===== src/rtl/imem_loader.sv =====
// imem_loader: assembles a big-endian byte stream into 19-bit instructions,
// writes them to consecutive IMEM addresses and holds the CPU until done.
`default_nettype none

module imem_loader #(
  parameter int ADDR_W  = 12,
  parameter int INSTR_W = 19
) (
  input  logic               clk,
  input  logic               rst,
  input  logic               start,
  input  logic               in_valid,
  input  logic [7:0]         in_data,
  output logic               in_ready,
  output logic               im_we,
  output logic [ADDR_W-1:0]  im_addr,
  output logic [INSTR_W-1:0] im_wdata,
  output logic               cpu_hold,
  output logic               busy,
  output logic               done,
  output logic [ADDR_W-1:0]  loaded_count
);

  localparam int HI_W  = INSTR_W - 16;
  localparam int CHI_W = ADDR_W - 8;
  localparam logic [ADDR_W-1:0] ONE = ADDR_W'(1);

  typedef enum logic [2:0] {
    S_IDLE = 3'd0,
    S_HDR0 = 3'd1,
    S_HDR1 = 3'd2,
    S_B0   = 3'd3,
    S_B1   = 3'd4,
    S_B2   = 3'd5,
    S_WR   = 3'd6,
    S_DONE = 3'd7
  } state_t;

  state_t             state_q;
  logic               in_ready_q;
  logic               im_we_q;
  logic [ADDR_W-1:0]  im_addr_q;
  logic [INSTR_W-1:0] im_wdata_q;
  logic               cpu_hold_q;
  logic               busy_q;
  logic               done_q;
  logic [ADDR_W-1:0]  loaded_count_q;
  logic [ADDR_W-1:0]  count_q;
  logic [CHI_W-1:0]   cnt_hi_q;
  logic [HI_W-1:0]    b0_q;
  logic [7:0]         b1_q;

  logic               hs;
  logic [ADDR_W-1:0]  lc_inc;

  assign hs     = in_valid && in_ready_q;
  assign lc_inc = loaded_count_q + ONE;

  // Every output is a register loaded alongside the state that decodes it.
  always_ff @(posedge clk or negedge rst) begin
    if (!rst) begin
      state_q        <= S_IDLE;
      in_ready_q     <= 1'b0;
      im_we_q        <= 1'b0;
      im_addr_q      <= '0;
      im_wdata_q     <= '0;
      cpu_hold_q     <= 1'b1;
      busy_q         <= 1'b0;
      done_q         <= 1'b0;
      loaded_count_q <= '0;
      count_q        <= '0;
      cnt_hi_q       <= '0;
      b0_q           <= '0;
      b1_q           <= '0;
    end else begin
      case (state_q)
        S_IDLE, S_DONE: begin
          if (start) begin
            state_q        <= S_HDR0;
            in_ready_q     <= 1'b1;
            busy_q         <= 1'b1;
            cpu_hold_q     <= 1'b1;
            done_q         <= 1'b0;
            loaded_count_q <= '0;
            im_addr_q      <= '0;
          end
        end
        S_HDR0: begin
          if (hs) begin
            cnt_hi_q <= in_data[CHI_W-1:0];
            state_q  <= S_HDR1;
          end
        end
        S_HDR1: begin
          if (hs) begin
            count_q <= {cnt_hi_q, in_data};
            if ({cnt_hi_q, in_data} == '0) begin
              state_q    <= S_DONE;
              in_ready_q <= 1'b0;
              busy_q     <= 1'b0;
              cpu_hold_q <= 1'b0;
              done_q     <= 1'b1;
            end else begin
              state_q <= S_B0;
            end
          end
        end
        S_B0: begin
          if (hs) begin
            b0_q    <= in_data[HI_W-1:0];
            state_q <= S_B1;
          end
        end
        S_B1: begin
          if (hs) begin
            b1_q    <= in_data;
            state_q <= S_B2;
          end
        end
        S_B2: begin
          if (hs) begin
            im_wdata_q <= {b0_q, b1_q, in_data};
            im_we_q    <= 1'b1;
            in_ready_q <= 1'b0;
            state_q    <= S_WR;
          end
        end
        S_WR: begin
          im_we_q        <= 1'b0;
          loaded_count_q <= lc_inc;
          if (lc_inc == count_q) begin
            state_q    <= S_DONE;
            busy_q     <= 1'b0;
            cpu_hold_q <= 1'b0;
            done_q     <= 1'b1;
          end else begin
            state_q    <= S_B0;
            in_ready_q <= 1'b1;
            im_addr_q  <= im_addr_q + ONE;
          end
        end
        default: begin
          state_q <= S_IDLE;
        end
      endcase
    end
  end

  assign in_ready     = in_ready_q;
  assign im_we        = im_we_q;
  assign im_addr      = im_addr_q;
  assign im_wdata     = im_wdata_q;
  assign cpu_hold     = cpu_hold_q;
  assign busy         = busy_q;
  assign done         = done_q;
  assign loaded_count = loaded_count_q;

endmodule

`default_nettype wire

===== config.mk =====
export PLATFORM = asap7
export DESIGN_NAME = imem_loader
export DESIGN_NICKNAME = d
export VERILOG_FILES = /design/src/rtl/imem_loader.sv
export SDC_FILE = /design/constraint.sdc
export NUM_CORES = 1
export LEC_CHECK = 0
export ABC_AREA = 1
export BUFFER_PORTS_ARGS = -buffer_cell BUFx2_ASAP7_75t_R
export CAP_MARGIN = 25
export CORE_MARGIN = 2
export CORE_UTILIZATION = 50
export CORNER = TC
export DETAILED_ROUTE_END_ITERATION = 10
export PLACE_DENSITY = 0.82
export RECOVER_POWER = 50
export SETUP_SLACK_MARGIN = 40.0
export SLEW_MARGIN = 20
export SYNTH_ARGS = -nofsm -noshare
export SYNTH_HDL_FRONTEND = slang
export SYNTH_SLANG_ARGS = --single-unit

===== constraint.sdc =====
# times in ps, capacitances in fF
create_clock -name clk -period 430 [get_ports clk]
set_input_delay 43 -clock clk [delete_from_list [all_inputs] [get_ports clk]]
set_output_delay 43 -clock clk [all_outputs]
set_load 2 [all_outputs]

===== asap7_excerpts/config.mk =====
# Some lines of asap7/config.mk
# A value set with ?= is a default, which the design's own settings replace.
export DONT_USE_CELLS          = *x1p*_ASAP7* *xp*_ASAP7*
export DONT_USE_CELLS          += SDF* ICG*
export IO_PLACER_H             ?= M4
export IO_PLACER_V             ?= M5
export MIN_ROUTING_LAYER       ?= M2
export MIN_CLK_ROUTING_LAYER   ?= M4
export MAX_ROUTING_LAYER       ?= M7

===== asap7_excerpts/tech.lef =====
# Some lines of asap7/lef/asap7_tech_1x_201209.lef
LAYER M2
  TYPE ROUTING ;
  DIRECTION HORIZONTAL ;
  WIDTH 0.018 ;
  PITCH 0.045 0.036 ;
END M2
LAYER M3
  TYPE ROUTING ;
  DIRECTION VERTICAL ;
  PITCH 0.036 ;
  WIDTH 0.018 ;
END M3
LAYER M4
  TYPE ROUTING ;
  DIRECTION HORIZONTAL ;
  PITCH 0.048 ;
  WIDTH 0.024 ;
END M4
LAYER M5
  TYPE ROUTING ;
  DIRECTION VERTICAL ;
  PITCH 0.048 ;
  WIDTH 0.024 ;
END M5
LAYER M6
  TYPE ROUTING ;
  DIRECTION HORIZONTAL ;
  PITCH 0.064 ;
  WIDTH 0.032 ;
END M6
LAYER M7
  TYPE ROUTING ;
  DIRECTION VERTICAL ;
  PITCH 0.064 ;
  WIDTH 0.032 ;
  TYPE ROUTING ;
  DIRECTION VERTICAL ;
END M7
# Some lines of asap7/lef/asap7sc7p5t_28_R_1x_220121a.lef
SITE asap7sc7p5t
  CLASS CORE ;
  SIZE 0.054 BY 0.270 ;
END asap7sc7p5t

===== asap7_excerpts/setRC.tcl =====
# Some lines of asap7/setRC.tcl
# Resistance in kohm and capacitance in fF, per um of wire. Final timing uses extracted values instead.
set_layer_rc -layer M2 -resistance 4.62311E-02 -capacitance 1.84542E-01
set_layer_rc -layer M3 -resistance 3.63251E-02 -capacitance 1.53955E-01
set_layer_rc -layer M4 -resistance 2.03083E-02 -capacitance 1.89434E-01
set_layer_rc -layer M5 -resistance 1.93005E-02 -capacitance 1.71593E-01
set_layer_rc -layer M6 -resistance 1.18619E-02 -capacitance 1.76146E-01
set_layer_rc -layer M7 -resistance 1.25311E-02 -capacitance 1.47030E-01
set_wire_rc -signal -resistance 3.23151E-02 -capacitance 1.73323E-01
set_wire_rc -clock -resistance 5.13971E-02 -capacitance 1.44549E-01

===== asap7_excerpts/cells.lib =====
/* An excerpt, not the whole library; the values are those that the flow read. It holds, for a
   selection of cell families, the type with the most total area after synthesis (run 1). Some cells
   of the worst setup path after layout (run 1) are included. Delay tables are given for some arcs
   of that path, cut to the rows and columns near its slews and loads. Further tables are examples,
   with their first few index points only. Units and nominal conditions, the same in each file, are
   given once. Everything else is left out. */
/* asap7/lib/NLDM/asap7sc7p5t_AO_RVT_TT_nldm_211120.lib.gz */
library (asap7sc7p5t_AO_RVT_TT_nldm_211120) {
  delay_model : table_lookup;
  capacitive_load_unit (1,ff);
  leakage_power_unit : "1pW";
  time_unit : "1ps";
  voltage_unit : "1V";
  nom_temperature : 25;
  nom_voltage : 0.7;
  operating_conditions (PVT_0P7V_25C) {
    process : 1;
    temperature : 25;
    voltage : 0.7;
  }
  lu_table_template (delay_template_7x7_x1) {
    variable_1 : input_net_transition;
    variable_2 : total_output_net_capacitance;
  }
  cell (AO21x1_ASAP7_75t_R) {
    area : 0.08748;
    leakage_power () {
      value : 121.333;
    }
    pin (Y) {
      direction : output;
      function : "(A1 * A2) + (B)";
    }
    pin (A1) {
      direction : input;
      capacitance : 0.556025;
      rise_capacitance : 0.556025;
      fall_capacitance : 0.547479;
    }
    pin (A2) {
      direction : input;
      capacitance : 0.57002;
      rise_capacitance : 0.57002;
      fall_capacitance : 0.56961;
    }
    pin (B) {
      direction : input;
      capacitance : 0.570737;
      rise_capacitance : 0.56451;
      fall_capacitance : 0.570737;
    }
  }
  cell (AOI21x1_ASAP7_75t_R) {
    area : 0.11664;
    pin (Y) {
      direction : output;
      function : "(!A1 * !B) + (!A2 * !B)";
      timing () {
        related_pin : "A1";
        timing_sense : negative_unate;
        timing_type : combinational;
        cell_fall (delay_template_7x7_x1) {
          index_1 ("10, 20, 40");
          index_2 ("2.88, 5.76, 11.52");
          values ( \
            "15.8575, 24.0835, 40.409", \
            "19.2206, 27.3657, 43.7184", \
            "25.0564, 34.2292, 50.5157" \
          );
        }
      }
    }
    pin (A1) {
      direction : input;
      capacitance : 1.11252;
      rise_capacitance : 1.09883;
      fall_capacitance : 1.11252;
    }
    pin (A2) {
      direction : input;
      capacitance : 0.963289;
      rise_capacitance : 0.963289;
      fall_capacitance : 0.962465;
    }
    pin (B) {
      direction : input;
      capacitance : 1.13437;
      rise_capacitance : 1.13437;
      fall_capacitance : 1.1324;
    }
  }
}
/* asap7/lib/NLDM/asap7sc7p5t_INVBUF_RVT_TT_nldm_220122.lib.gz */
library (asap7sc7p5t_INVBUF_RVT_TT_nldm_211120) {
  lu_table_template (delay_template_7x7_x1) {
    variable_1 : input_net_transition;
    variable_2 : total_output_net_capacitance;
  }
  cell (BUFx6f_ASAP7_75t_R) {
    area : 0.1458;
    pin (Y) {
      direction : output;
      function : "A";
      timing () {
        related_pin : "A";
        timing_sense : positive_unate;
        timing_type : combinational;
        cell_rise (delay_template_7x7_x1) {
          index_1 ("40, 80, 160");
          index_2 ("2.88, 5.76");
          values ( \
            "24.7103, 27.1907", \
            "31.5073, 34.1041", \
            "40.4254, 43.3018" \
          );
        }
      }
    }
    pin (A) {
      direction : input;
      capacitance : 1.20287;
      rise_capacitance : 1.20169;
      fall_capacitance : 1.20287;
    }
  }
  cell (INVx1_ASAP7_75t_R) {
    area : 0.04374;
    leakage_power () {
      value : 51.1588;
    }
    pin (Y) {
      direction : output;
      function : "!A";
      timing () {
        related_pin : "A";
        timing_sense : negative_unate;
        timing_type : combinational;
        cell_rise (delay_template_7x7_x1) {
          index_1 ("20, 40");
          index_2 ("1.44, 2.88, 5.76, 11.52");
          values ( \
            "15.2686, 21.1646, 32.4575, 55.0418", \
            "20.6986, 28.2361, 39.9619, 62.513" \
          );
        }
      }
    }
    pin (A) {
      direction : input;
      capacitance : 0.619928;
      rise_capacitance : 0.619928;
      fall_capacitance : 0.619647;
    }
  }
}
/* asap7/lib/NLDM/asap7sc7p5t_SEQ_RVT_TT_nldm_220123.lib */
library (asap7sc7p5t_SEQ_RVT_TT_nldm_220123) {
  lu_table_template (delay_template_7x7) {
    variable_1 : input_net_transition;
    variable_2 : total_output_net_capacitance;
  }
  power_lut_template (passive_power_template_7x1) {
    variable_1 : input_transition_time;
  }
  cell (DFFASRHQNx1_ASAP7_75t_R) {
    area : 0.37908;
    leakage_power () {
      value : 288.555;
    }
    pin (QN) {
      direction : output;
      function : "IQN";
      timing () {
        related_pin : "CLK";
        timing_sense : non_unate;
        timing_type : rising_edge;
        cell_fall (delay_template_7x7) {
          index_1 ("20, 40, 80");
          index_2 ("2.88, 5.76");
          values ( \
            "72.3062, 85.7377", \
            "77.9739, 91.4094", \
            "86.1947, 99.6339" \
          );
        }
      }
    }
    pin (CLK) {
      direction : input;
      capacitance : 0.462899;
      rise_capacitance : 0.462899;
      fall_capacitance : 0.461096;
      internal_power () {
        when : "(!D * !RESETN * !SETN * !QN)";
        rise_power (passive_power_template_7x1) {
          index_1 ("5, 10");
          values ( \
            "0.267014, 0.264108" \
          );
        }
      }
    }
    pin (D) {
      direction : input;
      capacitance : 0.561679;
      rise_capacitance : 0.561679;
      fall_capacitance : 0.558755;
    }
    pin (RESETN) {
      direction : input;
      capacitance : 0.73979;
      rise_capacitance : 0.73979;
      fall_capacitance : 0.737324;
    }
    pin (SETN) {
      direction : input;
      capacitance : 1.07945;
      rise_capacitance : 1.07724;
      fall_capacitance : 1.07945;
    }
    ff (IQN,IQNN) {
      clear : "!SETN";
      clocked_on : "CLK";
      next_state : "!D";
      preset : "!RESETN";
    }
  }
}
/* asap7/lib/NLDM/asap7sc7p5t_SIMPLE_RVT_TT_nldm_211120.lib.gz */
library (asap7sc7p5t_SIMPLE_RVT_TT_nldm_211120) {
  lu_table_template (delay_template_7x7_x1) {
    variable_1 : input_net_transition;
    variable_2 : total_output_net_capacitance;
  }
  power_lut_template (power_template_7x7_x1) {
    variable_1 : input_transition_time;
    variable_2 : total_output_net_capacitance;
  }
  cell (NAND3x1_ASAP7_75t_R) {
    area : 0.16038;
    leakage_power () {
      value : 116.986;
    }
    pin (Y) {
      direction : output;
      function : "(!A) + (!B) + (!C)";
      timing () {
        related_pin : "A";
        timing_sense : negative_unate;
        timing_type : combinational;
        cell_fall (delay_template_7x7_x1) {
          index_1 ("10, 20, 40");
          index_2 ("0.72, 1.44, 2.88");
          values ( \
            "8.51117, 10.5822, 14.6369", \
            "10.548, 13.2876, 17.7969", \
            "13.0771, 16.8545, 22.8364" \
          );
        }
      }
    }
    pin (A) {
      direction : input;
      capacitance : 1.29358;
      rise_capacitance : 1.29249;
      fall_capacitance : 1.29358;
    }
    pin (B) {
      direction : input;
      capacitance : 1.26033;
      rise_capacitance : 1.26033;
      fall_capacitance : 1.20717;
    }
    pin (C) {
      direction : input;
      capacitance : 1.208;
      rise_capacitance : 1.208;
      fall_capacitance : 1.14982;
    }
  }
  cell (NAND3x2_ASAP7_75t_R) {
    area : 0.2916;
    pin (Y) {
      direction : output;
      function : "(!A) + (!B) + (!C)";
      timing () {
        related_pin : "C";
        timing_sense : negative_unate;
        timing_type : combinational;
        cell_rise (delay_template_7x7_x1) {
          index_1 ("20, 40");
          index_2 ("2.88, 5.76");
          values ( \
            "22.8768, 28.9642", \
            "30.3928, 36.5125" \
          );
        }
      }
    }
    pin (A) {
      direction : input;
      capacitance : 2.64384;
      rise_capacitance : 2.63564;
      fall_capacitance : 2.64384;
    }
    pin (B) {
      direction : input;
      capacitance : 2.58437;
      rise_capacitance : 2.58437;
      fall_capacitance : 2.48256;
    }
    pin (C) {
      direction : input;
      capacitance : 2.38467;
      rise_capacitance : 2.38467;
      fall_capacitance : 2.26772;
    }
  }
  cell (NOR2x1_ASAP7_75t_R) {
    area : 0.08748;
    leakage_power () {
      value : 82.0628;
    }
    pin (Y) {
      direction : output;
      function : "(!A * !B)";
      internal_power () {
        related_pin : "B";
        rise_power (power_template_7x7_x1) {
          index_1 ("5, 10, 20");
          index_2 ("0.72, 1.44");
          values ( \
            "0.228081, 0.232551", \
            "0.22085, 0.227728", \
            "0.215885, 0.21955" \
          );
        }
      }
    }
    pin (A) {
      direction : input;
      capacitance : 1.00136;
      rise_capacitance : 0.963743;
      fall_capacitance : 1.00136;
    }
    pin (B) {
      direction : input;
      capacitance : 1.01718;
      rise_capacitance : 1.01718;
      fall_capacitance : 1.01471;
    }
  }
  cell (NOR3x1_ASAP7_75t_R) {
    area : 0.16038;
    pin (Y) {
      direction : output;
      function : "(!A * !B * !C)";
      timing () {
        related_pin : "A";
        timing_sense : negative_unate;
        timing_type : combinational;
        cell_fall (delay_template_7x7_x1) {
          index_1 ("10, 20");
          index_2 ("0.72, 1.44");
          values ( \
            "10.2442, 12.7289", \
            "13.0715, 16.1143" \
          );
        }
      }
    }
    pin (A) {
      direction : input;
      capacitance : 1.31584;
      rise_capacitance : 1.31584;
      fall_capacitance : 1.31276;
    }
    pin (B) {
      direction : input;
      capacitance : 1.27821;
      rise_capacitance : 1.22697;
      fall_capacitance : 1.27821;
    }
    pin (C) {
      direction : input;
      capacitance : 1.2352;
      rise_capacitance : 1.17855;
      fall_capacitance : 1.2352;
    }
  }
}

# Word-level counts from Yosys, hierarchy flattened
# Index checks and enable logic that the tools add are counted.
# Widths: inputs -> output; s select.
# totals
in_bits,12
output_inout_bits,48
register_bits,78
wordCells,79
# op_classes
reduce_logical,19
n_addsub,2
n_eq_ne,17
mux,28
# op_table
op,count
$pmux 12 s2,2
$add 12x1->12 const B,2
$mux 12,2
$mux 3,8
$pmux 3 s7,1
$ne 2x2->1 const B,9
$reduce_and 2->1,7
$eq 12x12->1,1
$eq 3x3->1 const B,4
$logic_not 12->1,1
$reduce_and 6->1,2
$mux 1,11
$eq 3x2->1 const B,2
$pmux 1 s3,2
$reduce_and 5->1,1
$pmux 1 s4,1
$reduce_bool 2->1,2
$reduce_bool 4->1,1
$eq 3x1->1 const B,1
$logic_not 3->1,1
$reduce_and 3->1,1
$reduce_bool 3->1,1
$pmux 1 s2,1
$reduce_or 2->1,1
$logic_and 1x1->1,1

# Logic depth before layout (Yosys ltp)
# Gate-level depths: netlist (run 1).
# depth
ltp_word,4
mapped_depth,14
ltp_nobuf,13

# Worst setup path before layout (run 1)
# No wires, ideal clock.
# synth_timing
path_type,flip-flop to flip-flop
start,"reg loaded_count_q[1], in the netlist loaded_count[1]"
end,"reg im_addr_q[10], in the netlist im_addr[10]"
stages_incl_launch_ff,13
slack_ps,66.4
arrival_time_ps,340.4
setup_time_ps,23.3
synth_period_minus_slack_ps,363.6
required_time_ps,406.7
cell_sequence,DFFASRHQNx1 -> NOR2x2 -> NAND2x2 -> NOR2x2 -> NAND2x2 -> XOR2x1 -> NOR2x1 -> OAI21x1 -> NOR2x2 -> NAND3x2 -> BUFx12f -> NAND3x1 -> NAND2x2
# synth_between
elab_chain_len,4
# synth_rtl
element,line_no,text
"start, declared",47,logic [ADDR_W-1:0] loaded_count_q;
"start signal, assigned",130,loaded_count_q <= lc_inc;
$add 12x1->12,57,assign lc_inc = loaded_count_q + ONE;
$eq 12x12->1,131,if (lc_inc == count_q) begin
$ne 2x2->1 (no line),n/a,
$reduce_and 3->1 (no line),n/a,
"end signal, assigned",139,im_addr_q <= im_addr_q + ONE;
"end, declared",42,logic [ADDR_W-1:0] im_addr_q;
# No other way between the ends.
# A chain may end at the register's enable or synchronous reset.

# Worst setup path in the final report (run 1)
# layout_timing
start,"reg loaded_count_q[0], in the netlist loaded_count[0]"
end,"reg im_addr_q[4], in the netlist im_addr[4]"
# Same word-level chain as after synthesis.

# Cells and area after synthesis (run 1), for the excerpt's cell types
# synth_cell_usage
cell,count,total_area_um2
DFFASRHQNx1,78,29.568
NOR2x1,61,5.336
NAND3x1,26,4.170
INVx1,81,3.543
AO21x1,37,3.237
AOI21x1,15,1.750
NOR3x1,4,0.642
BUFx6f,2,0.292
NAND3x2,1,0.292
other types (21),188,19.916
total,493,68.745

# Worst setup path after layout (run 1), arc by arc
# Extracted parasitics: loads include the wires, and delays are computed at the effective capacitance, not at the whole load.
# layout_launch
path_type,flip-flop to flip-flop
launch_clk_at_ps,65.2
# layout_arcs
cell,arc,edges,input_wire_delay_ps,input_slew_ps,output_load_fF,arc_delay_ps,t_out_ps
DFFASRHQNx1,CLK to QN,rise to fall,0.0,26.3,3.24,75.6,140.8
NOR2x2,B to Y,fall to rise,0.5,41.4,10.34,36.5,177.8
BUFx6f,A to Y,rise to rise,0.7,56.5,4.29,28.7,207.2
AOI21x1,A1 to Y,rise to fall,0.2,12.3,3.07,17.1,224.5
INVx1,A to Y,fall to rise,0.2,28.4,3.43,26.2,250.9
NAND3x1,A to Y,rise to fall,0.3,36.3,1.03,14.1,265.3
NAND2x1,A to Y,fall to rise,0.1,17.5,1.38,17.6,283.0
NOR3x1,A to Y,rise to fall,0.1,20.0,1.03,14.4,297.4
NAND2x1,B to Y,fall to rise,0.0,21.6,2.35,20.9,318.4
NOR2x2,B to Y,rise to fall,0.3,27.5,3.55,18.0,336.6
NAND3x2,C to Y,fall to rise,0.2,20.6,3.30,23.9,360.8
BUFx3,A to Y,rise to rise,0.3,28.8,4.20,26.8,387.9
NAND3x1,A to Y,rise to fall,0.5,17.6,2.35,15.3,403.6
NAND2x2,B to Y,fall to rise,0.4,40.1,0.71,15.6,419.6
# layout_path_end
arrival_time_ps,419.7
required_time_ps,477.0
slack_ps,57.3

==> results_dict.tcl, run 1 <==
set metrics [dict create \
    grt_use_total 0.0694 \
    crit_arrival_ps 420 \
    crit_family "simple AND/OR/NAND/NOR gates" \
    rsz0062_at_grt "no" \
    rows 42 \
    cp.buffers_inverters 3 \
    power.internal_mw 0.200 \
    dp_hpwl_mm 1.03 \
    pin_count 60 \
    ys_seq_area_frac 0.430 \
    viasPerCell 6.46 \
    layout.nets 660 \
    worstPathCellList "NOR2x2 -> BUFx6f -> AOI21x1 -> INVx1 -> NAND3x1 -> NAND2x1 -> NOR3x1 -> NAND2x1 -> NOR2x2 -> NAND3x2 -> BUFx3 -> NAND3x1 -> NAND2x2" \
    initial_utilization 0.520 \
    area_growth_syn_to_layout_pct 18.5 \
    fin_crit_sh 0.867 \
    fin_skew_ps 4.80 \
    insertion_delay_ps 66 \
    port-buffer-count 59 \
    r2r_cells 13 \
    htreeDepth 3 \
    clockPowerShare 0.443 \
    max_stage_delay_ps 76 \
    hold_violations 0 \
    max_cap_viol_count 0 \
    crit_cells 13 \
    dr.pass1.iters 4 \
    cts_root_buf "BUFx4" \
    grt_pass1_vias 4482 \
    start_kind "register" \
    syn_avg_cell_area_um2 0.139 \
    setup_viol 0 \
    placed_cell_area_um2 77.8 \
    cp-end-kind "register" \
    drtAntennaViolNets 0 \
    grt_start_max_net_pins 59 \
    synth_cell_types 30 \
    worstMarginPinSlew_ps 254 \
    utilization 0.616 \
    die_area_um2 247 \
    drt-total-wl_mm 1.37 \
    maxSlewHeadroom 0.206 \
    die_h_um 15.7 \
    p_comb_frac 0.047 \
    path_clk_slew_ps 26 \
    wl_per_cell_um 1.86 \
    grt_pass1_wl_mm 2.23 \
    min_period_ps 373 \
    critPathKind "reg -> reg" \
    layout-drive-gt1-share 0.257 \
    hold_depth 2 \
    crit_slowest_cell "DFFASRHQNx1" \
    setup-tns-final_ps 0 \
    hold_class "in -> reg" \
    peakVddDrop_v 0.00170 \
    layout_common_cells "81 x INVx1, 78 x DFFASRHQNx1, 78 x TIEHIx1, 68 x BUFx2, 60 x NOR2x1" \
    gp_congestion 0.576 \
    power_frac_seq 0.510 \
    num_antenna_cells 0 \
    sw_frac_of_total 0.319 \
    die_x_um 15.7 \
    cp.required_ps 477 \
    fin_hold_ws_ps 5.41 \
    power.switching_mw 0.0940 \
    final_area_um2 81.5 \
    core_um2 132 \
    fmax_mhz 2680 \
    p_total_mw 0.294 \
    synth_warnings 1 \
    overflow 0 \
    syn-cell-area_um2 68.7 \
    final_max_slew_viol_count 0 \
    synth-seq-cells 78 \
    synth_cells 493 \
    final_common_cell "INVx1" \
    cp_max_fo 6 \
    cts_tree "built" \
    power.density_mw_per_mm2 3610 \
    cts_buffer_depth 2 \
    p_leak_nw 68.5 \
    cts-buffers-inserted 9 \
    cts.sinks 78 \
    remaining_drc_errors 0 \
    vias 4762 \
    status "finished clean" \
    drtIter0Drc 155 \
]
worst paths after layout:
path | startpoint | endpoint | slack (ps)
max | loaded_count[0]$_DFFE_PN0P_ | im_addr[4]$_DFFE_PN0P_ | 57
max in group asynchronous | rst | im_addr[3]$_DFFE_PN0P_ | 251
min | in_data[2] | b1_q[2]$_DFFE_PN0P_ | 5
max reg2reg | loaded_count[0]$_DFFE_PN0P_ | im_addr[4]$_DFFE_PN0P_ | 57
min reg2reg | busy$_DFFE_PN0P_ | busy$_DFFE_PN0P_ | 56
min in group asynchronous | rst | loaded_count[6]$_DFFE_PN0P_ | 16
worst register-to-register path: cells and delay by family (launching register included):
| family | cells | stage delay (ps) |
|---|---|---|
| buffers and inverters | 3 | 83 |
| AND/OR/NAND/NOR | 9 | 179 |
| AO/OA/AOI/OAI | 1 | 17 |
| flip-flops | 1 | 76 |
logic make-up after synthesis:
logic type	Yosys count	synth area share
buf+inv	104	0.0804
compound gates	113	0.172
other cells	1	0.000636
flops	78	0.430
simple gates	183	0.283
xor+xnor	14	0.0331
per-layer routing:
layer,wire [µm],share of wire,up-vias,GRT usage
M1,-,-,1795,-
M2,486,0.35,2626,0.147
M3,707,0.51,280,0.143
M4,127,0.092,61,0.0266
M5,52,0.038,0,0.0209
M6,0,0,0,0
M7,0,0,-,0
stage by stage:
step / instances / setup slack (ps)
2_1_floorplan: 570 / 66.4
3_3_place_gp: 700 / 41.0
3_5_place_dp: 700 / 31.7
4_1_cts: 726 / 37.1
5_1_grt: 737 / 41.6
6_report: 737 / 57.3
registers in the layout, summed over array words and instances, names as in the netlist:
signal	cells
state_q	3
cpu_hold	1
loaded_count	12
b1_q	8
im_wdata	19
b0_q	3
busy	1
in_ready	1
count_q	12
done	1
im_addr	12
im_we	1
cnt_hi_q	4
cell usage after synthesis:
| cell type | count | share of area |
|---|---|---|
| OA21x2 | 21 | 0.031 |
| OAI21x1 | 27 | 0.046 |
| AOI22x1 | 1 | 0.0021 |
| NOR2x2 | 3 | 0.0064 |
| OR3x1 | 4 | 0.0051 |
| OA211x2 | 1 | 0.0017 |
| BUFx12f | 1 | 0.0038 |
| OR4x1 | 4 | 0.0059 |
| AO32x1 | 10 | 0.017 |
| TIEHIx1 | 1 | 0.00064 |
| INVx1 | 81 | 0.052 |
| NOR2x1 | 61 | 0.078 |
| OAI22x1 | 1 | 0.0021 |
| AOI21x1 | 15 | 0.025 |
| NOR3x2 | 1 | 0.0042 |
| INVx2 | 2 | 0.0017 |
| NOR3x1 | 4 | 0.0093 |
| AND2x2 | 10 | 0.013 |
| XOR2x2 | 8 | 0.019 |
| BUFx6f | 2 | 0.0042 |
| NAND2x2 | 11 | 0.023 |
| NAND3x1 | 26 | 0.061 |
| DFFASRHQNx1 | 78 | 0.43 |
| AO21x1 | 37 | 0.047 |
| XOR2x1 | 2 | 0.0051 |
| BUFx2 | 18 | 0.019 |
| AND3x1 | 12 | 0.015 |
| XNOR2x2 | 4 | 0.0093 |
| NAND3x2 | 1 | 0.0042 |
| NAND2x1 | 46 | 0.059 |
repair_timing:
action / in CTS / in global routing
hold buffers: 5 / 2
pin swaps: 2 / 2
setup endpoints to repair: 11 / 13
setup buffers: 5 / 9
gates resized for setup: 0 / 2
cloned: 0 / 0
hold endpoints to repair: 29 / 3
power by group through the flow:
| stage | clock network, mW | logic, mW | registers, mW |
|---|---|---|---|
| after floorplan | 0 | 0.00496 | 0.155 |
| after global placement | 0 | 0.0127 | 0.155 |
| after detailed placement | 0 | 0.0128 | 0.155 |
| after CTS | 0.131 | 0.0136 | 0.150 |
| after global routing | 0.140 | 0.0151 | 0.150 |
| final | 0.130 | 0.0139 | 0.150 |
final cells by class:
class / instances / area [µm²]
clock buffers: 10 / 0.991
clock inverters: 6 / 0.569
fillers: 655 / 50.8
inverters: 83 / 3.66
multi-input cells: 310 / 33.8
flip-flops and latches: 78 / 29.6
well taps: 84 / 2.45
tie cells: 78 / 3.41
repair buffers: 88 / 7.01
Note: power is estimated with default switching activity, not from simulation.
==> run 2, diff against run 1 <==
--- a/config.mk
+++ b/config.mk
@@ -8,11 +8,13 @@
 export ABC_AREA = 1
 export BUFFER_PORTS_ARGS = -buffer_cell BUFx2_ASAP7_75t_R
 export CAP_MARGIN = 25
+export CELL_PAD_IN_SITES_DETAIL_PLACEMENT = 1
+export CELL_PAD_IN_SITES_GLOBAL_PLACEMENT = 2
 export CORE_MARGIN = 2
-export CORE_UTILIZATION = 50
+export CORE_UTILIZATION = 40
 export CORNER = TC
 export DETAILED_ROUTE_END_ITERATION = 10
-export PLACE_DENSITY = 0.82
+export PLACE_DENSITY = 0.93
 export RECOVER_POWER = 50
 export SETUP_SLACK_MARGIN = 40.0
 export SLEW_MARGIN = 20
==> run 2 against run 1 <==
Sequential power is essentially flat. First-iteration DRC count is 41% lower. Highest routed layer unchanged. Critical path depth stayed put.
==> results_dict.tcl, run 2 (same netlist as run 1, synthesis figures left out) <==
set metrics [dict create \
    drtAntennaViolNets 0 \
    sw_frac_of_total 0.312 \
    worstMarginPinSlew_ps 218 \
    cp-end-kind "register" \
    grt_pass1_wl_mm 2.35 \
    port-buffer-count 59 \
    crit-reg2reg-capture "im_addr[3]$_DFFE_PN0P_" \
    regToRegStartpoint "loaded_count[2]$_DFFE_PN0P_" \
    hold_class "in -> reg" \
    layout-drive-gt1-share 0.260 \
    setup_viol 0 \
    p_comb_frac 0.045 \
    pin_count 60 \
    cts_tree "built" \
    r2r_cells 13 \
    insertion_delay_ps 66 \
    max_cap_viol_count 0 \
    fmax_mhz 2680 \
    final_cells 748 \
    cp_max_fo 7 \
    core_um2 165 \
    critPathKind "reg -> reg" \
    cts_buffer_depth 2 \
    layout.nets 661 \
    cts-buffers-inserted 9 \
    vias 4669 \
    hold_violations 0 \
    power.density_mw_per_mm2 3700 \
    setup-tns-final_ps 0 \
    dp_hpwl_mm 1.09 \
    power.switching_mw 0.0949 \
    rsz0062_at_grt "no" \
    maxSlewHeadroom 0.318 \
    clockPowerShare 0.461 \
    p_leak_nw 68.6 \
    fin_crit_sh 0.866 \
    die_h_um 17.1 \
    p_total_mw 0.304 \
    fin_hold_ws_ps 4.76 \
    min-delay-start "in_data[0]" \
    num_antenna_cells 0 \
    area_growth_syn_to_layout_pct 19.5 \
    htreeDepth 3 \
    gp_congestion 0.533 \
    final_max_slew_viol_count 0 \
    wl_per_cell_um 1.90 \
    largest_reg_flops 19 \
    fillers 1114 \
    startpoint "loaded_count[2]$_DFFE_PN0P_" \
    crit_arrival_ps 434 \
    setup_slack_ps 57.6 \
    fin_skew_ps 5.13 \
    grt_start_max_net_pins 49 \
    final_common_cell "INVx1" \
    rrSetupSlack_ps 58 \
    dr.pass1.iters 4 \
    drtIter0Drc 91 \
    start_kind "register" \
    path_clk_slew_ps 28 \
    overflow 0 \
    hold_end "b1_q[0]$_DFFE_PN0P_" \
    place_ws_ps 26.9 \
    rows 47 \
    power_frac_seq 0.493 \
    remaining_drc_errors 0 \
    grt_use_total 0.0604 \
    die_x_um 17.1 \
    drt-total-wl_mm 1.42 \
    hold_depth 2 \
    viasPerCell 6.24 \
    peakVddDrop_v 0.00138 \
    power.internal_mw 0.209 \
    initial_utilization 0.416 \
    cts_root_buf "BUFx4" \
    min_period_ps 372 \
    grt_pass1_vias 4574 \
    status "finished clean" \
    layout_common_cells "81 x INVx1, 78 x DFFASRHQNx1, 78 x TIEHIx1, 68 x BUFx2, 59 x NOR2x1" \
    die_area_um2 293 \
    cp.required_ps 492 \
    cts.sinks 78 \
    dp_cells 711 \
]
[run 2: what timing repair did]
action | CTS | global route
setup buffers | 4 | 10
hold buffers | 4 | 3
endpoints found under the hold margin | 8 | 8
endpoints found under the setup margin | 12 | 7
pin swaps | 2 | 1
resized for setup | 0 | 4
[run 2: through the flow]
step | area [µm²] | util
after floorplan | 72.1 | -
after global placement | 78.1 | 0.473
after detailed placement | 78.1 | 0.473
after CTS | 80.8 | 0.490
after global routing | 82.1 | 0.497
final | 82.1 | 0.497
[run 2: power by group through the flow]
stage          Sequential [mW]  Clock (mW)  Combinational [mW]
3_3_place_gp             0.155           0              0.0129
4_1_cts                  0.150       0.142              0.0136
2_1_floorplan            0.155           0             0.00496
6_report                 0.150       0.140              0.0138
3_5_place_dp             0.155           0              0.0129
5_1_grt                  0.150       0.149              0.0152
[run 2: worst max-delay path, stage by stage (launching register included)]
cell         delay [ps]
DFFASRHQNx1          80
NOR2x2               32
NAND2x1              29
INVx1                16
NOR2x1               18
XOR2x1               26
NOR2x1               15
NAND2x1              21
NOR2x1               16
NAND2x1              20
NOR3x2               25
BUFx4f               34
OAI21x1              20
NAND2x2              12
[run 2: how the worst max path moves through the flow]
stage,to,cells after the start
3_3_place_gp,im_addr[6]$_DFFE_PN0P_,11
5_1_grt,im_addr[6]$_DFFE_PN0P_,13
4_1_cts,im_addr[3]$_DFFE_PN0P_,13
2_1_floorplan,im_addr[10]$_DFFE_PN0P_,12
6_report,im_addr[3]$_DFFE_PN0P_,13
3_5_place_dp,im_addr[4]$_DFFE_PN0P_,11
[run 2: final cells by class]
cell class,count,area [µm²],area share
multi-input cells,310,33.9,0.412
flip-flops and latches,78,29.6,0.360
repair buffers,89,7.01,0.0854
inverters,83,3.66,0.0446
tie cells,78,3.41,0.0415
well taps,94,2.74,0.0334
clock buffers,11,1.20,0.0146
clock inverters,5,0.700,0.00852
[run 2: per-layer routing]
layer  share of wire  vias to the layer above  global-route usage  routed length (µm)
M7                 0                        -                   0                   0
M5             0.025                        0              0.0169                  35
M4             0.072                       48              0.0223                 103
M1                 -                     1796                   -                   -
M6                 0                        0                   0                   0
M2              0.39                     2648               0.132                 557
M3              0.51                      177               0.122                 725
==> run 3, diff against run 2 <==
--- a/config.mk
+++ b/config.mk
@@ -6,14 +6,14 @@
 export NUM_CORES = 1
 export LEC_CHECK = 0
 export ABC_AREA = 1
-export BUFFER_PORTS_ARGS = -buffer_cell BUFx2_ASAP7_75t_R
 export CAP_MARGIN = 25
 export CELL_PAD_IN_SITES_DETAIL_PLACEMENT = 1
 export CELL_PAD_IN_SITES_GLOBAL_PLACEMENT = 2
-export CORE_MARGIN = 2
-export CORE_UTILIZATION = 40
+export CORE_MARGIN = 1
+export CORE_UTILIZATION = 43
 export CORNER = TC
 export DETAILED_ROUTE_END_ITERATION = 10
+export DONT_BUFFER_PORTS = 1
 export PLACE_DENSITY = 0.93
 export RECOVER_POWER = 50
 export SETUP_SLACK_MARGIN = 40.0
==> run 3 against run 2 <==
The flow now finishes with violations (max-slew violations). Total power grew 0.99%. Design area shrank 3.1%. Critical path depth shrank 1. Combinational power is essentially flat. Worst setup slack gained 3.7 ps. Largest power group unchanged. Register-to-register slack gained 4 ps. Clock power is essentially flat. Global-route usage grew 2.3 points. Sequential power is essentially flat. Clock skew shrank 0.086 ps.
==> results_dict.tcl, run 3 (same netlist as run 1, synthesis figures left out) <==
set metrics [dict create \
    rows 46 \
    min_period_ps 369 \
    p_comb_frac 0.045 \
    cts_root_buf "BUFx4" \
    clockPowerShare 0.466 \
    drtAntennaViolNets 0 \
    die_x_um 14.6 \
    pin_count 60 \
    grt_start_max_net_pins 79 \
    wl_m3_um 723 \
    final_max_slew_viol_count 79 \
    maxSlewHeadroom -0.0819 \
    violations "max-slew violations" \
    hold_violations 0 \
    fin_skew_ps 5.04 \
    wl_per_cell_um 2.02 \
    setup_slack_ps 61.2 \
    fillers 1071 \
    top_layer "M5" \
    final_area_um2 79.6 \
    peakVddDrop_v 0.00211 \
    power.density_mw_per_mm2 3860 \
    layout.nets 620 \
    area_growth_syn_to_layout_pct 15.8 \
    vias 4557 \
    cts_buffer_depth 2 \
    hold_depth 3 \
    hold_class "in -> reg" \
    core_um2 156 \
    cts.sinks 78 \
    layout_common_cells "81 x INVx1, 78 x DFFASRHQNx1, 78 x TIEHIx1, 59 x NOR2x1, 46 x NAND2x1" \
    setup-tns-final_ps 0 \
    port-buffer-count 0 \
    start_kind "register" \
    cts_tree "built" \
    layout-drive-gt1-share 0.210 \
    grt_pass1_wl_mm 2.26 \
    dp_hpwl_um 984 \
    crit-reg2reg-capture "im_addr[4]$_DFFE_PN0P_" \
    die_area_um2 214 \
    cp_max_fo 6 \
    final_common_cell "INVx1" \
    setup_viol 0 \
    dp_cells 649 \
    cp.buffers_inverters 1 \
    critPathKind "reg -> reg" \
    path_clk_slew_ps 28 \
    max_stage_delay_ps 78 \
    regToRegStartpoint "loaded_count[1]$_DFFE_PN0P_" \
    fin_hold_ws_ps 8.49 \
    viasPerCell 6.46 \
    largest_reg_flops 19 \
    rrSetupSlack_ps 61 \
    p_leak_nw 64.0 \
    drt-total-wl_mm 1.42 \
    p_total_mw 0.307 \
    overflow 0 \
    gp_congestion 0.553 \
    final_cells 705 \
    worstMarginPinSlew_ps 346 \
    initial_utilization 0.440 \
    remaining_drc_errors 0 \
    fin_crit_sh 0.858 \
    fmax_mhz 2710 \
    grt_use_total 0.0831 \
    worstPathCellList "NOR2x2 -> NAND2x2 -> NOR2x2 -> NAND2x2 -> XOR2x1 -> NOR2x1 -> OAI21x1 -> NOR2x2 -> NAND3x2 -> BUFx6f -> NAND3x1 -> NAND2x2" \
    crit_slowest_cell "DFFASRHQNx1" \
    power_frac_seq 0.489 \
    r2r_cells 12 \
    htreeDepth 3 \
    cp-end-kind "register" \
    dr.pass1.iters 4 \
    cts-buffers-inserted 9 \
    utilization 0.509 \
    multiInputGateArea_um2 33.9 \
    num_antenna_cells 0 \
    drt-m2-wl_um 506 \
    placed_cell_area_um2 73.7 \
    rsz0062_at_grt "no" \
    register_area_um2 29.6 \
    status "complete, but fails checks" \
    place_ws_ps 29.1 \
    wl_m4_um 140 \
    power.internal_mw 0.207 \
    drtIter0Drc 127 \
    sw_frac_of_total 0.324 \
    min-delay-start "start" \
    crit_arrival_ps 417 \
    hold_end "done$_DFFE_PN0P_" \
    crit_family "simple AND/OR/NAND/NOR gates" \
    max_cap_viol_count 0 \
    power.switching_mw 0.0995 \
    cp.required_ps 479 \
    die_h_um 14.6 \
    grt_pass1_vias 4417 \
    insertion_delay_ps 66 \
]
-- run 3: changes by cell type in the layout (fill, tap and decap cells not counted), sizes merged --
| cell | previous run | this run |
|---|---|---|
| BUF | 100 | 58 |
| CKINVDC | 1 | 2 |
-- run 3: what timing repair did --
| item | CTS | global route |
|---|---|---|
| setup buffers | 4 | 11 |
| setup endpoints to repair | 13 | 13 |
| hold endpoints to repair | 110 | 14 |
| pin swaps | 2 | 3 |
| hold buffers | 21 | 4 |
-- run 3: per-layer routing --
layer | global-route usage | up-vias
M7 | 0 | -
M6 | 0 | 0
M5 | 0.0231 | 0
M4 | 0.0354 | 41
M3 | 0.169 | 227
M2 | 0.179 | 2575
M1 | - | 1714
-- run 3: worst register-to-register path, delay by kind of cell, from the launching register on --
kind / cells / stage delay [ps]
DFF: 1 / 78
and+or+nand+nor: 9 / 195
xor gates and xnor gates: 1 / 33
AOI/OAI and AO/OA: 1 / 20
buffers and inverters: 1 / 25
-- run 3: cell type report --
class | instances | area share
well taps | 92 | 0.0337
tie cells | 78 | 0.0429
multi-input cells | 310 | 0.425
clock inverters | 6 | 0.0134
clock buffers | 10 | 0.0137
inverters | 83 | 0.0460
flip-flops and latches | 78 | 0.372
repair buffers | 48 | 0.0533
-- run 3: power by group through the flow --
| stage | Combinational [mW] | Clock, mW | Sequential (mW) |
|---|---|---|---|
| floorplan | 0.00496 | 0 | 0.155 |
| CTS | 0.0132 | 0.145 | 0.150 |
| global placement | 0.00499 | 0 | 0.155 |
| finish | 0.0138 | 0.143 | 0.150 |
| detailed placement | 0.00500 | 0 | 0.155 |
| global route | 0.0150 | 0.152 | 0.150 |
-- run 3: worst max path at each step --
stage                                     start  cells past startpoint                      end
floorplan           loaded_count[1]$_DFFE_PN0P_                     12  im_addr[10]$_DFFE_PN0P_
global placement    loaded_count[1]$_DFFE_PN0P_                     12     in_ready$_DFFE_PN0P_
detailed placement  loaded_count[1]$_DFFE_PN0P_                     13     in_ready$_DFFE_PN0P_
CTS                 loaded_count[7]$_DFFE_PN0P_                     12     in_ready$_DFFE_PN0P_
global route        loaded_count[1]$_DFFE_PN0P_                     13   im_addr[5]$_DFFE_PN0P_
finish              loaded_count[1]$_DFFE_PN0P_                     12   im_addr[4]$_DFFE_PN0P_
